--- src/rtl/mips_pkg.sv ---
// Shared MIPS core definitions: opcode/funct encodings, the reset PC,
// the instruction field positions and the fetch queue entry layout.
package mips_pkg;

    // Fetch PC after reset
    localparam logic [31:0] PC_RESET_DEFAULT = 32'h0000_3000;

    // Instruction field slice positions
    localparam int OP_MSB    = 31;
    localparam int OP_LSB    = 26;
    localparam int FUNCT_MSB = 5;
    localparam int FUNCT_LSB = 0;

    // Primary opcodes recognised by decode
    typedef enum logic [5:0] {
        OP_R     = 6'h00,
        OP_J     = 6'h02,
        OP_JAL   = 6'h03,
        OP_BEQ   = 6'h04,
        OP_BNE   = 6'h05,
        OP_ADDIU = 6'h09,
        OP_SLTI  = 6'h0a,
        OP_ANDI  = 6'h0c,
        OP_ORI   = 6'h0d,
        OP_LUI   = 6'h0f,
        OP_LW    = 6'h23,
        OP_SW    = 6'h2b
    } opcode_e;

    // R-type function codes recognised by decode
    typedef enum logic [5:0] {
        FN_SLL  = 6'h00,
        FN_SRL  = 6'h02,
        FN_SRA  = 6'h03,
        FN_JR   = 6'h08,
        FN_ADD  = 6'h20,
        FN_ADDU = 6'h21,
        FN_SUB  = 6'h22,
        FN_SUBU = 6'h23,
        FN_AND  = 6'h24,
        FN_OR   = 6'h25,
        FN_XOR  = 6'h26,
        FN_NOR  = 6'h27,
        FN_SLT  = 6'h2a
    } funct_e;

    // One fetch queue slot: the word and the PC it was read from
    typedef struct packed {
        logic [31:0] pc;
        logic [31:0] instr;
    } fetch_entry_t;

    localparam int FETCH_ENTRY_W = $bits(fetch_entry_t);

    function automatic logic [5:0] instr_op(input logic [31:0] instr);
        return instr[OP_MSB:OP_LSB];
    endfunction

    function automatic logic [5:0] instr_funct(input logic [31:0] instr);
        return instr[FUNCT_MSB:FUNCT_LSB];
    endfunction

endpackage

--- src/rtl/fetch_fifo2.sv ---
// Two-entry synchronous FIFO with flush.
// Organised as a head register (always the visible output) plus one tail
// slot, so the output only moves on a pop or on a push into an empty queue;
// an empty queue keeps showing the last word it held.
module fetch_fifo2 #(
    parameter int W = 64
) (
    input  logic         clk,
    input  logic         rst_n,
    input  logic         flush,
    input  logic         push,
    input  logic [W-1:0] din,
    input  logic         pop,
    output logic [W-1:0] dout,
    output logic [1:0]   cnt
);

    logic [W-1:0] head;
    logic [W-1:0] tail;
    logic         pop_ok;
    logic         push_ok;

    // Guard against pop-when-empty and push-when-full without a pop
    assign pop_ok  = pop & (cnt != 2'd0);
    assign push_ok = push & ((cnt != 2'd2) | pop_ok);
    assign dout    = head;

    // Queue storage and occupancy; flush empties but leaves head untouched
    always_ff @(posedge clk) begin
        if (!rst_n) begin
            cnt  <= 2'd0;
            head <= '0;
            tail <= '0;
        end else if (flush) begin
            cnt <= 2'd0;
        end else begin
            case ({push_ok, pop_ok})
                2'b10: begin
                    if (cnt == 2'd0) head <= din;
                    else             tail <= din;
                    cnt <= cnt + 2'd1;
                end
                2'b01: begin
                    if (cnt == 2'd2) head <= tail;
                    cnt <= cnt - 2'd1;
                end
                2'b11: begin
                    if (cnt == 2'd1) begin
                        head <= din;
                    end else begin
                        head <= tail;
                        tail <= din;
                    end
                end
                default: ;
            endcase
        end
    end

endmodule

--- src/rtl/instr_fetch.sv ---
// Instruction fetch front end for the single-issue MIPS core.
// Keeps the fetch PC, issues one word read per cycle to a synchronous
// instruction memory while queue credit remains, buffers returned words in
// a 2-entry queue and hands them to decode over valid/ready. A redirect from
// execute flushes everything younger and restarts fetch at the target.
// Optional: define IFETCH_STALL_CNT_EN to add the stall_cnt output, a
// saturating count of cycles where decode was ready but nothing was valid.
module instr_fetch
    import mips_pkg::*;
#(
    parameter logic [31:0] PC_RESET = PC_RESET_DEFAULT,
    parameter int          IMEM_AW  = 10
) (
    input  logic               clk,
    input  logic               rst_n,
`ifdef IFETCH_STALL_CNT_EN
    output logic [31:0]        stall_cnt,
`endif
    output logic               imem_en,
    output logic [IMEM_AW-1:0] imem_addr,
    input  logic [31:0]        imem_rdata,
    input  logic               redirect_valid,
    input  logic [31:0]        redirect_pc,
    output logic               out_valid,
    input  logic               out_ready,
    output logic [31:0]        out_instr,
    output logic [31:0]        out_pc,
    output logic [5:0]         out_op,
    output logic [5:0]         out_funct
);

    logic [31:0]  fetch_pc;
    logic         inflight;
    logic [31:0]  inflight_pc;
    logic [1:0]   cnt;
    logic         pop;
    logic         push;
    logic         issue;
    logic [2:0]   occupancy;
    fetch_entry_t push_entry;
    fetch_entry_t head_entry;

    assign out_valid = (cnt != 2'd0);
    assign pop       = out_valid & out_ready;

    // Slots that will be occupied after this cycle if nothing new is issued:
    // queued words plus the word coming back, minus the one leaving.
    assign occupancy = {1'b0, cnt} + {2'b00, inflight} - {2'b00, pop};

    // A read is only issued when its word is guaranteed a queue slot
    assign issue     = rst_n & ~redirect_valid & (occupancy < 3'd2);
    assign imem_en   = issue;
    assign imem_addr = fetch_pc[IMEM_AW+1:2];

    // The returning word is dropped on redirect; the queue is flushed anyway
    assign push       = inflight & ~redirect_valid;
    assign push_entry = '{pc: inflight_pc, instr: imem_rdata};

    // Fetch PC and in-flight read tracking; redirect wins over issue
    always_ff @(posedge clk) begin
        if (!rst_n) begin
            fetch_pc    <= PC_RESET;
            inflight    <= 1'b0;
            inflight_pc <= '0;
        end else if (redirect_valid) begin
            fetch_pc <= redirect_pc & ~32'h3;
            inflight <= 1'b0;
        end else begin
            inflight <= issue;
            if (issue) begin
                inflight_pc <= fetch_pc;
                fetch_pc    <= fetch_pc + 32'd4;
            end
        end
    end

    fetch_fifo2 #(
        .W(FETCH_ENTRY_W)
    ) u_fifo (
        .clk   (clk),
        .rst_n (rst_n),
        .flush (redirect_valid),
        .push  (push),
        .din   (push_entry),
        .pop   (pop),
        .dout  (head_entry),
        .cnt   (cnt)
    );

    assign out_instr = head_entry.instr;
    assign out_pc    = head_entry.pc;
    assign out_op    = instr_op(head_entry.instr);
    assign out_funct = instr_funct(head_entry.instr);

`ifdef IFETCH_STALL_CNT_EN
    // Count decode-starved cycles, not the redirect cycle, saturating
    always_ff @(posedge clk) begin
        if (!rst_n) begin
            stall_cnt <= '0;
        end else if (out_ready & ~out_valid & ~redirect_valid & (stall_cnt != 32'hFFFF_FFFF)) begin
            stall_cnt <= stall_cnt + 32'd1;
        end
    end
`endif

endmodule
--- config.mk ---
export PLATFORM = ihp-sg13g2
export DESIGN_NAME = instr_fetch
export DESIGN_NICKNAME = d
export VERILOG_FILES = /design/src/rtl/mips_pkg.sv /design/src/rtl/fetch_fifo2.sv /design/src/rtl/instr_fetch.sv
export SDC_FILE = /design/constraint.sdc
export NUM_CORES = 1
export LEC_CHECK = 0
export BUFFER_PORTS_ARGS = -buffer_cell sg13g2_buf_1
export CAP_MARGIN = 5
export CORE_MARGIN = 20
export CORE_UTILIZATION = 60
export CTS_CLUSTER_DIAMETER = 120
export DETAILED_ROUTE_END_ITERATION = 16
export PLACE_DENSITY = 0.86
export SLEW_MARGIN = 10
export SYNTH_ARGS = -nofsm -noshare
export SYNTH_HDL_FRONTEND = slang
export SYNTH_SLANG_ARGS = --single-unit
--- constraint.sdc ---
create_clock -name clk -period 3.6 [get_ports clk]
set_input_delay 0.72 -clock clk [delete_from_list [all_inputs] [get_ports clk]]
set_output_delay 0.72 -clock clk [all_outputs]
set_load 0.05 [all_outputs]
After elaboration in Yosys (flattened, before gate mapping) --
Cells that the tools add are included.
Cells by class: add/sub/neg operators 5, order comparisons 1, equality and inequality tests 10, mux-type cells 10, bitwise logic cells 9, reductions and logical operators 10
Operator list (number):
- two-way mux 64 bit | 5
- case mux 64 bit (3 select lines) | 1
- case mux 64 bit (2 select lines) | 1
- two-way mux 32 bit | 2
- adder 32 x 3 -> 32 bit (second input constant) | 1
- AND reduction 4 bit | 2
- nonzero test 2 bit | 4
- bitwise AND 1 bit | 6
- == test 2 bit (second input constant) | 3
- != test 2 bit (second input constant) | 3
- == test 2 x 1 -> 1 bit (second input constant) | 2
- != test 2 x 1 -> 1 bit (second input constant) | 2
- case mux 2 bit (2 select lines) | 1
- adder 2 x 1 -> 3 bit | 1
- less-than comparator 3 x 2 -> 1 bit (second input constant) | 1
- nonzero test 3 bit | 1
- subtractor 3 x 1 -> 3 bit | 1
- adder 2 x 1 -> 2 bit (second input constant) | 1
- zero test 2 bit | 1
- NOT 1 bit | 2
- AND reduction 2 bit | 1
- OR reduction 2 bit | 1
- subtractor 2 x 1 -> 2 bit (second input constant) | 1
- bitwise OR 1 bit | 1
Word-level totals: register bits 195, input port bits 68, output and inout port bits 88, word-level logic and storage cells 52

Longest topological paths before layout --
Gate-level depths: netlist (run 1).
depth after elaboration 8, gate-level depth with buffers 11, depth with buffers taken out 7

Modules after synthesis --
From an unflattened synthesis (run 1), not the netlist that was laid out.
Unflattened totals: cell total of the unflattened synthesis 1007, area total of the unflattened synthesis 18319.4 um2
By module, submodules not included:
- fetch_fifo2 | times used 1, cells an instance 608, area each 12197.6 um2, sequential area each 6368.5 um2
- instr_fetch | times used 1, cells an instance 399, area each 6121.8 um2, sequential area each 2988.3 um2

Worst setup path after synthesis (run 1) --
OpenSTA, ideal clock, no wires.
kind input -> output, start point in out_ready, end point out imem_en, arrival 1.500 ns, data required time 2.880 ns, setup slack 1.380 ns, stages 8, path buffers 3, path through buf_4 > nor2b_2 > o21ai_1 > nand2_1 > or2_1 > buf_2 > inv_2 > buf_4
On the way: cells in the longest elaborated chain, start to end 4
RTL lines:
- start, declared | RTL line instr_fetch.sv:25 | input logic out_ready,
- bitwise AND 1 bit | RTL line instr_fetch.sv:44 | assign pop = out_valid & out_ready;
- subtractor 3 x 1 -> 3 bit | RTL line instr_fetch.sv:48 | assign occupancy = {1'b0, cnt} + {2'b00, inflight} - {2'b00, pop};
- less-than comparator 3 x 2 -> 1 bit | RTL line instr_fetch.sv:51 | assign issue = rst_n & ~redirect_valid & (occupancy < 3'd2);
- bitwise AND 1 bit | RTL line instr_fetch.sv:51
- end, declared | RTL line instr_fetch.sv:19 | output logic imem_en,
Every way passes these cells.

Worst setup path in the final report (run 1) --
Same ends and word-level chain as after synthesis.

==> Flow_metrics.wiki, run 1 <==
{| class="wikitable"
! Metric !! Value
|-
| Prevailing post-synth register cell || sg13g2_dfrbpq_1
|-
| Type of the most critical hold path || flop to flop
|-
| Unrepaired setup endpoints after global routing || false
|-
| Post-Route Setup TNS || 0 ps
|-
| Syn-to-layout area delta || 22.6%
|-
| Worst path most repeated cell || sg13g2_buf_1
|-
| Slew margin rel. || 0.822
|-
| Cell type with the largest total area after synthesis || sg13g2_dfrbpq_1
|-
| LEAKAGE || roughly 530 nW
|-
| Pin count of the biggest net entering global routing || 17
|-
| Violated checks || fanout limit
|-
| Clock edge transition at the registers on the reported setup and hold paths || 20 ps
|-
| # Taps || 0
|-
| Sum of net half-perimeters after detailed placement || 24500 um
|-
| Fin crit period || 2540 ps
|-
| Die Wd || 208 um
|-
| Initial core utilization || 0.622
|-
| DR vias || between 7000 and 8000
|-
| Clock insertion delay at the later pin of the skew report || 370 ps
|-
| Final Hold Vio Count || 0
|-
| Hold path start || u_fifo.dout[62]
|-
| Synth cell types || 32
|-
| Final antenna diode count || 0
|-
| Aggregate routed wire length || 31800 um
|-
| Share of synthesized area occupied by flip-flops and latches || 0.539
|-
| Synth warn || 1
|-
| Longest individual stage delay on the worst path || 280 ps
|-
| Critical path arrival || 1820 ps
|-
| Required time at the worst-slack endpoint || 2880 ps
|-
| CTS tree || done
|-
| Maximum capacitance violations || 0
|-
| Full die area || 43400 um^2
|-
| Number of nets at the end of the flow || 1391
|-
| H-tree Lvls || 5
|-
| Number of standard cells in the layout, taps in and fillers out || around 1300
|-
| Outcome || complete, but fails checks
|-
| Total buffers and inverters traversed by the critical path || 3
|-
| Placed cells || ~1300
|-
| Remaining global-route overflow || 0
|-
| Cell chain of the critical path || buf_1 > nor2b_2 > o21ai_1 > nand2_1 > or2_1 > inv_2 > buf_1
|-
| Clock Root Buffer || sg13g2_buf_8
|-
| Max-fanout violation count || 1
|-
| Via count of the first global-routing pass || approximately 7600
|-
| Core outline area || 27300 um^2
|-
| Max-slew violation count || 0
|-
| Mapped Area || ~17000 um^2
|-
| Minimum setup slack among reg-to-reg paths || 1740 ps
|-
| Pwr Density || 247 nW/um^2
|-
| Main area contributors after synthesis || sg13g2_dfrbpq_1, sg13g2_mux2_1, sg13g2_a21oi_1
|-
| Wire length of the first global-routing pass || approximately 50000 um
|-
| Placer's final routability congestion estimate || 0.531
|-
| Fraction of final layout cells sized beyond drive strength 1 || 0.0422
|-
| Count of standard-cell rows || 43
|-
| DRC || 0
|-
| DRT iter0 DRCs || approximately 370
|-
| Worst supply voltage drop on vdd || 2.98 mV
|-
| Detail-routed via count per cell || 5.57
|-
| CP Capture Type || output pin
|-
| Inserted Clock Buffers || 49
|-
| Final Skew || ~3.7 ps
|-
| Mean routed wirelength per cell || about 24 um
|-
| Gr usage total || 0.0995
|-
| Synthesized netlist cell count || 940
|-
| CP max-delay cell || sg13g2_o21ai_1
|-
| Setup CP Type || primary input to output pin
|-
| Hold buffer count at cts || 0
|-
| Beginning of the critical path || out_ready
|-
| DRT antenna net count || 0
|-
| Count of endpoints failing setup in the final report || 0
|-
| Fmax || 393 MHz
|-
| Maximum fanout along the worst path || 8
|-
| Fillers || 1144
|-
| Initial antenna violation count || 0
|-
| Clock buffer depth || 3
|-
| Seq cells post-synth || roughly 190
|-
| Period utilization || 0.707
|-
| First-pass iteration count of the detailed router || 4
|-
| Average instance area after synthesis || 18.1 um^2
|-
| Top delay family on crit path || buffers and inverters
|-
| Area share of the largest cell type after synthesis || 0.539
|-
| Clock sink count || 187
|-
| Height of the die || ~210 um
|-
| Least-Margin Pin Slew || 445 ps
|-
| Reg2reg start || inflight
|-
| Buffers added on ports || approximately 150
|-
| IO Count || 156
|-
| # Post-CTS Setup Buffers || 0
|-
| Count of cells resized by post-cts repair || 0
|-
| Crit path launch type || primary input
|}
through the flow:
step	utilization	power (mW)	hold WS [ps]	worst slack [ps]	area [um^2]
2_1_floorplan	-	3.12	283	1380	18300
3_3_place_gp	0.707	3.20	289	1080	19300
3_5_place_dp	0.707	3.20	294	1040	19300
4_1_cts	0.763	5.15	302	1040	20800
5_1_grt	0.763	5.27	313	933	20800
6_report	0.763	5.13	299	1060	20800
flip-flops by register name, indices dropped and copies added (netlist names):
signal and count:
inflight_pc 30, u_fifo.cnt 2, u_fifo.dout 62, fetch_pc 30, u_fifo.tail 62, inflight 1
tightest hold or removal path: cells and delay by family, from the launching register on:
family / cells / cell delay [ps]
compound gates: 2 / 90
flops: 1 / 170
layout by cell type, fill, tap and decap left out:
cell type and instances:
sg13g2_a21o_1 1, sg13g2_a21oi_1 122, sg13g2_a221oi_1 2, sg13g2_a22oi_1 1, sg13g2_and2_1 69, sg13g2_and4_1 5
sg13g2_buf_1 246, sg13g2_buf_16 16, sg13g2_buf_2 2, sg13g2_buf_8 33, sg13g2_dfrbpq_1 187, sg13g2_inv_1 14
sg13g2_inv_2 1, sg13g2_mux2_1 125, sg13g2_nand2_1 131, sg13g2_nand2b_1 4, sg13g2_nand3_1 15, sg13g2_nand4_1 14
sg13g2_nor2_1 11, sg13g2_nor2_2 1, sg13g2_nor2b_1 4, sg13g2_nor2b_2 1, sg13g2_nor3_1 8, sg13g2_nor3_2 1
sg13g2_nor4_1 2, sg13g2_nor4_2 1, sg13g2_o21ai_1 91, sg13g2_or2_1 3, sg13g2_tiehi 187, sg13g2_tielo 2
sg13g2_xnor2_1 14, sg13g2_xor2_1 12
cell families after synthesis:
group           count (synthesis)  share of synthesized area
flops                         187                      0.539
mux                           125                      0.133
other cells                     2                   0.000854
simple gates                  270                      0.134
buf+inv                       113                     0.0536
xor+xnor                       26                     0.0222
compound gates                217                      0.117
where the power goes:
group          switching, mW  internal (mW)
Combinational          0.197         0.0820
Sequential            0.0305           2.87
Clock                  0.628           1.32
Total                  0.856           4.28
metal layers:
metal / GRT usage / routed length (um) / up-vias
Metal1: - / - / 3916
Metal2: 0.262 / 17400 / 3300
Metal3: 0.148 / 13300 / 170
Metal4: 0.000620 / 1040 / 0
Metal5: 0 / 0 / -
synth_stat cells (9+ instances only):
| cell | n |
|---|---|
| sg13g2_a21oi_1 | 122 |
| sg13g2_nand2_1 | 131 |
| sg13g2_xor2_1 | 12 |
| sg13g2_mux2_1 | 125 |
| sg13g2_o21ai_1 | 91 |
| sg13g2_nand4_1 | 14 |
| sg13g2_buf_2 | 12 |
| sg13g2_nand3_1 | 15 |
| sg13g2_nor2_1 | 11 |
| sg13g2_xnor2_1 | 14 |
| sg13g2_and2_1 | 69 |
| sg13g2_inv_1 | 9 |
| sg13g2_buf_1 | 83 |
| sg13g2_dfrbpq_1 | 187 |
worst paths after layout:
check,endpoint,depth (start not counted)
min,u_fifo.dout[62],2
max,imem_en,7
max reg2reg,fetch_pc[21],7
min reg2reg,u_fifo.dout[62],2
cell type report:
| type | count | area [um^2] | share of cell area |
|---|---|---|---|
| multi-input combinational | 638 | 6900 | 0.331 |
| clock buffer | 49 | 1500 | 0.0722 |
| clock inverter | 5 | 27.2 | 0.00131 |
| sequential | 187 | 9160 | 0.440 |
| timing repair buffer | 248 | 1800 | 0.0866 |
| tie | 189 | 1370 | 0.0659 |
| inverter | 10 | 56.2 | 0.00270 |
Power figures use the tool's default switching activity.
==> inputs of run 2 (changes only) <==
Settings changed: ABC_AREA from default to 1, CORE_UTILIZATION 60 to 51, PLACE_DENSITY 0.86 to 0.78.
Clock period 3.6 ns to 2.1 ns, I/O delays scaled along.
==> run 2 against run 1 <==
Net effect:
- the run ends with fanout limit, setup timing unresolved
- die area rose by 8.9%
- critical path type is now flop to flop
- clock power rose by 73%
- first-iteration DRC count rose by 19%
- register-to-register slack got worse by 1800 ps
- clock-buffer cell count rose by 1
- combinational power rose by 69%
- flip-flop and latch count did not move
- critical path depth rose by 9
- largest cell class unchanged
- sequential share of layout area rose by 0.78 points
- global-route usage fell by 0.76 points
- worst setup slack got worse by 1100 ps
==> Flow_metrics.wiki, run 2 <==
{| class="wikitable"
! Metric !! Value
|-
| LEAKAGE || 753 nW
|-
| Fraction of final layout cells sized beyond drive strength 1 || 0.0577
|-
| Cell internal pwr || 7.35 mW
|-
| Violated checks || fanout limit, setup timing
|-
| IO Count || 156
|-
| Required time at the worst-slack endpoint || 2340 ps
|-
| Max-slew violation count || 0
|-
| Via count of the first global-routing pass || 8186
|-
| Post-synth top cells || sg13g2_a21oi_1, sg13g2_dfrbpq_1, sg13g2_o21ai_1
|-
| Type of the most critical hold path || primary input to flop
|-
| Inserted Clock Buffers || 49
|-
| Dominant cell by count in the synthesized netlist || sg13g2_a21oi_1
|-
| Worst supply voltage drop on vdd || 11.6 mV
|-
| Placer's final routability congestion estimate || roughly 0.54
|-
| DRC || 0
|-
| Maximum fanout along the worst path || 4
|-
| Number of nets at the end of the flow || 1520
|-
| Worst path most repeated cell || sg13g2_nor3_2
|-
| Unrepaired setup endpoints after global routing || true
|-
| Final Hold Vio Count || 0
|-
| Pwr Density || 432 nW/um^2
|-
| Final Skew || about 11 ps
|-
| First-pass iteration count of the detailed router || 4
|-
| Pin count of the biggest net entering global routing || 17
|-
| Setup CP Type || flop to flop
|-
| Average instance area after synthesis || around 16 um^2
|-
| Clock buffer depth || 3
|-
| Initial core utilization || 0.521
|-
| # Taps || 0
|-
| Seq cells post-synth || 187
|-
| Synth warn || 1
|-
| Count of endpoints failing setup in the final report || 3
|-
| Least-Margin Pin Slew || 327 ps
|-
| Prevailing post-synth register cell || sg13g2_dfrbpq_1
|-
| DR vias || 7988
|-
| Synth cell types || 23
|-
| CP max-delay cell || sg13g2_dfrbpq_2
|-
| Max-fanout violation count || 1
|-
| Wire length of the first global-routing pass || 51800 um
|-
| Setup ws final || -33.4 ps
|-
| Detail-routed via count per cell || 5.49
|-
| Aggregate routed wire length || 32600 um
|-
| Buffers added on ports || approximately 150
|-
| Top delay family on crit path || simple AND/OR/NAND/NOR gates
|-
| DRT antenna net count || 0
|-
| Clock insertion delay at the later pin of the skew report || 370 ps
|-
| CP Capture Type || flop
|-
| Count of standard-cell rows || 46
|-
| Crit path launch type || flop
|-
| Die Wd || 217 um
|-
| Height of the die || 217 um
|-
| Worst hold margin || 264 ps
|-
| Period utilization || 1.02
|-
| Remaining global-route overflow || 0
|-
| Critical path arrival || 2370 ps
|-
| Outcome || complete, but fails checks
|-
| Mean routed wirelength per cell || 22.4 um
|-
| Clock sink count || ~190
|-
| H-tree Lvls || 5
|-
| Area share of the largest cell type after synthesis || 0.571
|-
| Switching share of total power || 0.169
|-
| Part of the total power dissipated in combinational logic || 0.053
|-
| Total buffers and inverters traversed by the critical path || 2
|-
| Slew margin rel. || 0.870
|-
| CTS tree || done
|-
| Full die area || 47200 um^2
|-
| Initial antenna violation count || 0
|-
| Sum of net half-perimeters after detailed placement || 25000 um
|-
| Cell type with the largest total area after synthesis || sg13g2_dfrbpq_1
|-
| Share of synthesized area occupied by flip-flops and latches || 0.571
|-
| Post-detailed-placement cell area || 18800 um^2
|-
| Commonest cells after routing, fill and taps aside || sg13g2_buf_1, sg13g2_a21oi_1, sg13g2_tiehi
|-
| Fmax || between 400 and 500 MHz
|-
| Gr usage total || 0.0918
|-
| DRT iter0 DRCs || around 430
|-
| Total chip power || 8.85 mW
|-
| Maximum capacitance violations || 0
|-
| Synthesized netlist cell count || 1018
|-
| Relative contribution of the clock network to total power || 0.381
|-
| Core outline area || ~31000 um^2
|-
| Switching power of the nets || 1.49 mW
|-
| Clock Root Buffer || sg13g2_buf_8
|-
| Cell chain of the critical path || nand2_2 > nor3_2 > nand4_1 > nor3_2 > nand4_1 > buf_2 > nor3_2 > nand4_1 > nor3_2 > nand4_1 > nor3_2 > buf_2 > nand3_1 > nand2_1 > nand3_1 > a21oi_1
|-
| Longest individual stage delay on the worst path || 180 ps
|-
| Area of all placed cells without fillers || 20500 um^2
|-
| Fin crit period || 2130 ps
|-
| Sequential share of power || 0.565
|-
| Util after Layout || 0.665
|-
| Syn-to-layout area delta || 27.7%
|-
| Main area contributors after synthesis || sg13g2_dfrbpq_1, sg13g2_a21oi_1, sg13g2_o21ai_1
|-
| Clock edge transition at the registers on the reported setup and hold paths || ~30 ps
|-
| Mapped Area || 16000 um^2
|-
| DP Worst Slack || -56.6 ps
|-
| Most common cell after layout, fill and taps aside || sg13g2_buf_1
|-
| Final antenna diode count || 0
|}
[run 2: cell count changes in the layout (fill, tap and decap cells not counted), sizes merged, moves of 54 or more]
cell   change
o21ai     +70
inv      +102
buf       +54
a21oi    +120
mux2     -125
and2      -67
[run 2: cell families (layout without fill, tap and decap cells)]
kind of cell,Yosys count,after routing,synth area share
compound gates,432,432,0.249
buf+inv,217,468,0.0856
flops,187,187,0.571
simple gates,174,174,0.0878
xor+xnor,6,6,0.00543
other cells,2,189,0.000905
[run 2: power groups by stage]
stage,combinational (mW),sequential [mW],clock [mW]
6_report,0.471,5.00,3.37
3_5_place_dp,0.457,5.04,0
5_1_grt,0.526,5.01,3.55
3_3_place_gp,0.449,5.04,0
2_1_floorplan,0.272,5.08,0
4_1_cts,0.463,5.00,3.40
[run 2: layout make-up]
type | instances | area [um^2]
flip-flops and latches | 187 | 9170
inverters | 112 | 619
clock inverters | 5 | 27.2
multi-input cells | 612 | 5500
tie cells | 189 | 1370
repair buffers | 301 | 2280
fillers | 1545 | 10300
clock buffers | 50 | 1510
[run 2: routing by layer]
metal / global-route usage / wire length, um / up-vias
Metal5: 0 / 12 / -
Metal2: 0.224 / 16900 / 3562
Metal3: 0.151 / 15000 / 165
Metal4: 0 / 695 / 2
Metal1: - / - / 4259
[run 2: path summary, 6_finish.rpt]
kind | startpoint | cells after the start | slack [ps] | to
min | imem_rdata[0] | 3 | 260 | u_fifo.tail[0]
max | fetch_pc[3] | 16 | -30 | fetch_pc[28]
min reg2reg | u_fifo.tail[51] | 2 | 290 | u_fifo.tail[51]
max reg2reg | fetch_pc[3] | 16 | -30 | fetch_pc[28]
[run 2: stage by stage]
stage	setup TNS (ps)	cells
floorplan	-31.2	1205
global placement	0	1388
detailed placement	-139	1388
CTS	0	1447
global route	-1250	1456
finish	-64.4	1456
[run 2: worst min-delay path, cell delays in order]
cell	delay [ps]
sg13g2_buf_1	60
sg13g2_o21ai_1	90
sg13g2_a21oi_1	30
[run 2: repair_timing]
| item | in CTS | in global routing |
|---|---|---|
| gates resized for setup | 0 | 9 |
| hold buffers | 0 | 0 |
| pin swaps | 1 | 4 |
| setup buffers | 4 | 9 |
| setup endpoints to repair | 6 | 7 |
| gates cloned | 0 | 0 |
==> inputs of run 3 (changes only) <==
Settings changed: PLACE_DENSITY 0.78 to default, PLACE_DENSITY_LB_ADDON from default to 0.08.
==> run 3 against run 2 <==
Net effect:
- the run still ends with fanout limit, setup timing unresolved
- wire length down 2.2%
- combinational power barely moved
- first-iteration DRC count decreased by 37%
- clock-buffer cell count up 1
- worst setup slack worse by 7.3 ps
- critical endpoint is now fetch_pc[31]
==> Flow_metrics.wiki, run 3 (synthesized netlist as in run 2, its figures left out) <==
{| class="wikitable"
! Metric !! Value
|-
| Outcome || complete, but fails checks
|-
| Violated checks || fanout limit, setup timing
|-
| Hold Path Sink || u_fifo.tail[16]
|-
| Detail-routed via count per cell || 5.30
|-
| R2R cell count || 17
|-
| Util after Layout || 0.672
|-
| CP max-delay cell || sg13g2_dfrbpq_1
|-
| Fmax || ~470 MHz
|-
| Final antenna diode count || 0
|-
| DRT antenna net count || 0
|-
| DRT iter0 DRCs || between 200 and 300
|-
| Initial antenna violation count || 0
|-
| Sum of net half-perimeters after detailed placement || about 25000 um
|-
| Buffers added on ports || ~150
|-
| Mean routed wirelength per cell || 21.6 um
|-
| Longest individual stage delay on the worst path || 190 ps
|-
| Maximum capacitance violations || 0
|-
| Placer's final routability congestion estimate || 0.547
|-
| Count of endpoints failing setup in the final report || 5
|-
| Die Wd || 217 um
|-
| Period utilization || 1.02
|-
| Number of nets at the end of the flow || 1541
|-
| Height of the die || 217 um
|-
| IO Count || 156
|-
| Required time at the worst-slack endpoint || 2350 ps
|-
| Final Skew || 18.3 ps
|-
| First-pass iteration count of the detailed router || 4
|-
| Number of standard cells in the layout, taps in and fillers out || 1478
|-
| Clock Root Buffer || sg13g2_buf_8
|-
| Minimum setup slack among reg-to-reg paths || -40 ps
|-
| Initial core utilization || 0.521
|-
| Hold path start || imem_rdata[16]
|-
| Final Hold Vio Count || 0
|-
| Via count of the first global-routing pass || 8140
|-
| CP Capture Type || flop
|-
| Max-fanout violation count || 1
|-
| Hold buffer count at cts || 0
|-
| Fin crit period || 2140 ps
|-
| Least-Margin Pin Slew || 527 ps
|-
| Pwr Density || 428 nW/um^2
|-
| WHS Path Cells || 3
|-
| Most common cell after layout, fill and taps aside || sg13g2_buf_1
|-
| Count of standard-cell rows || 46
|-
| H-tree Lvls || 5
|-
| DRC || 0
|-
| LEAKAGE || ~730 nW
|-
| Core outline area || 30800 um^2
|-
| Capture instance of the worst register-to-register path || fetch_pc[31]
|-
| Worst supply voltage drop on vdd || about 19 mV
|-
| # Taps || 0
|-
| Syn-to-layout area delta || 29.1%
|-
| Setup ws final || -40.7 ps
|-
| Placed cells || 1388
|-
| Clock sink count || 187
|-
| Clock buffer depth || 3
|-
| Max-slew violation count || 0
|-
| Worst hold margin || 256 ps
|-
| Type of the most critical hold path || primary input to flop
|-
| Maximum fanout along the worst path || 4
|-
| Setup CP Type || flop to flop
|-
| Slew margin rel. || 0.790
|-
| Reg2reg start || fetch_pc[4]
|-
| Fraction of final layout cells sized beyond drive strength 1 || 0.0656
|-
| Crit path launch type || flop
|-
| Cell chain of the critical path || inv_2 > nor3_2 > nand4_1 > buf_1 > nor3_2 > nand4_1 > buf_2 > nor3_2 > nand4_1 > nor3_2 > nand4_1 > nor3_2 > buf_1 > buf_1 > nand4_1 > nand3_1 > a21oi_2
|-
| DR vias || a little under 8000
|-
| Full die area || ~47000 um^2
|-
| Wire length of the first global-routing pass || 50300 um
|-
| CTS tree || done
|-
| Clock edge transition at the registers on the reported setup and hold paths || 30 ps
|-
| Aggregate routed wire length || 31900 um
|-
| Total buffers and inverters traversed by the critical path || 5
|-
| Pin count of the biggest net entering global routing || 17
|-
| Clock insertion delay at the later pin of the skew report || 380 ps
|-
| Top delay family on crit path || simple AND/OR/NAND/NOR gates
|-
| Gr usage total || 0.0890
|-
| Remaining global-route overflow || 0
|-
| Unrepaired setup endpoints after global routing || true
|-
| Critical path arrival || 2390 ps
|-
| Fillers || between 1500 and 2000
|-
| Commonest cells after routing, fill and taps aside || sg13g2_buf_1, sg13g2_a21oi_1, sg13g2_tiehi
|-
| DP Worst Slack || -40.5 ps
|-
| Inserted Clock Buffers || 49
|}
run 3: cell types whose count changed in the layout (fill, tap and decap cells not counted), sizes merged:
cell / previous run / this run
buf: 351 / 373
run 3: repair_timing:
item,in CTS,in global routing
setup buffers,31,9
pin swaps,5,12
resized for setup,2,8
endpoints found under the setup margin,5,11
run 3: metal layers:
layer   up-vias  wire length, um  GRT usage
Metal5        -               40          0
Metal2     3401            15800      0.202
Metal4       14              525          0
Metal1     4292                -          -
Metal3      126            15600      0.158
run 3: final cells by class:
cell class | instances | area (um^2) | area share
inverter | 112 | 615 | 0.0297
multi-input combinational | 612 | 5500 | 0.266
sequential | 187 | 9170 | 0.443
clock inverter | 5 | 27.2 | 0.00131
timing repair buffer | 322 | 2500 | 0.121
tie | 189 | 1370 | 0.0663
clock buffer | 51 | 1520 | 0.0734
run 3: worst max path at each step:
stage | start | to | depth (start not counted) | slack [ps]
floorplan | fetch_pc[3] | fetch_pc[31] | 14 | -30
global placement | fetch_pc[5] | fetch_pc[30] | 15 | 10
detailed placement | fetch_pc[5] | fetch_pc[31] | 14 | -40
CTS | fetch_pc[2] | fetch_pc[10] | 27 | 5
global route | fetch_pc[4] | fetch_pc[31] | 16 | -220
finish | fetch_pc[4] | fetch_pc[31] | 17 | -40
run 3: stage by stage:
step                      total power, mW  setup TNS [ps]  area (um^2)
final                                8.85            -112        20700
after global routing                 9.11           -1220        20700
after CTS                            8.89               0        20700
after detailed placement             5.51            -126        18900
after global placement               5.50               0        18900
after floorplan                      5.35           -31.2        17400
run 3: tightest hold or removal path, delay by kind of cell:
family                 cells  cell delay (ps)
buffers and inverters      1               60
AOI/OAI and AO/OA          2              120
run 3: where the power goes:
part           switching (mW)  internal [mW]
Clock                    1.10           2.28
Combinational           0.337          0.134
Sequential             0.0515           4.95
Total                    1.49           7.36
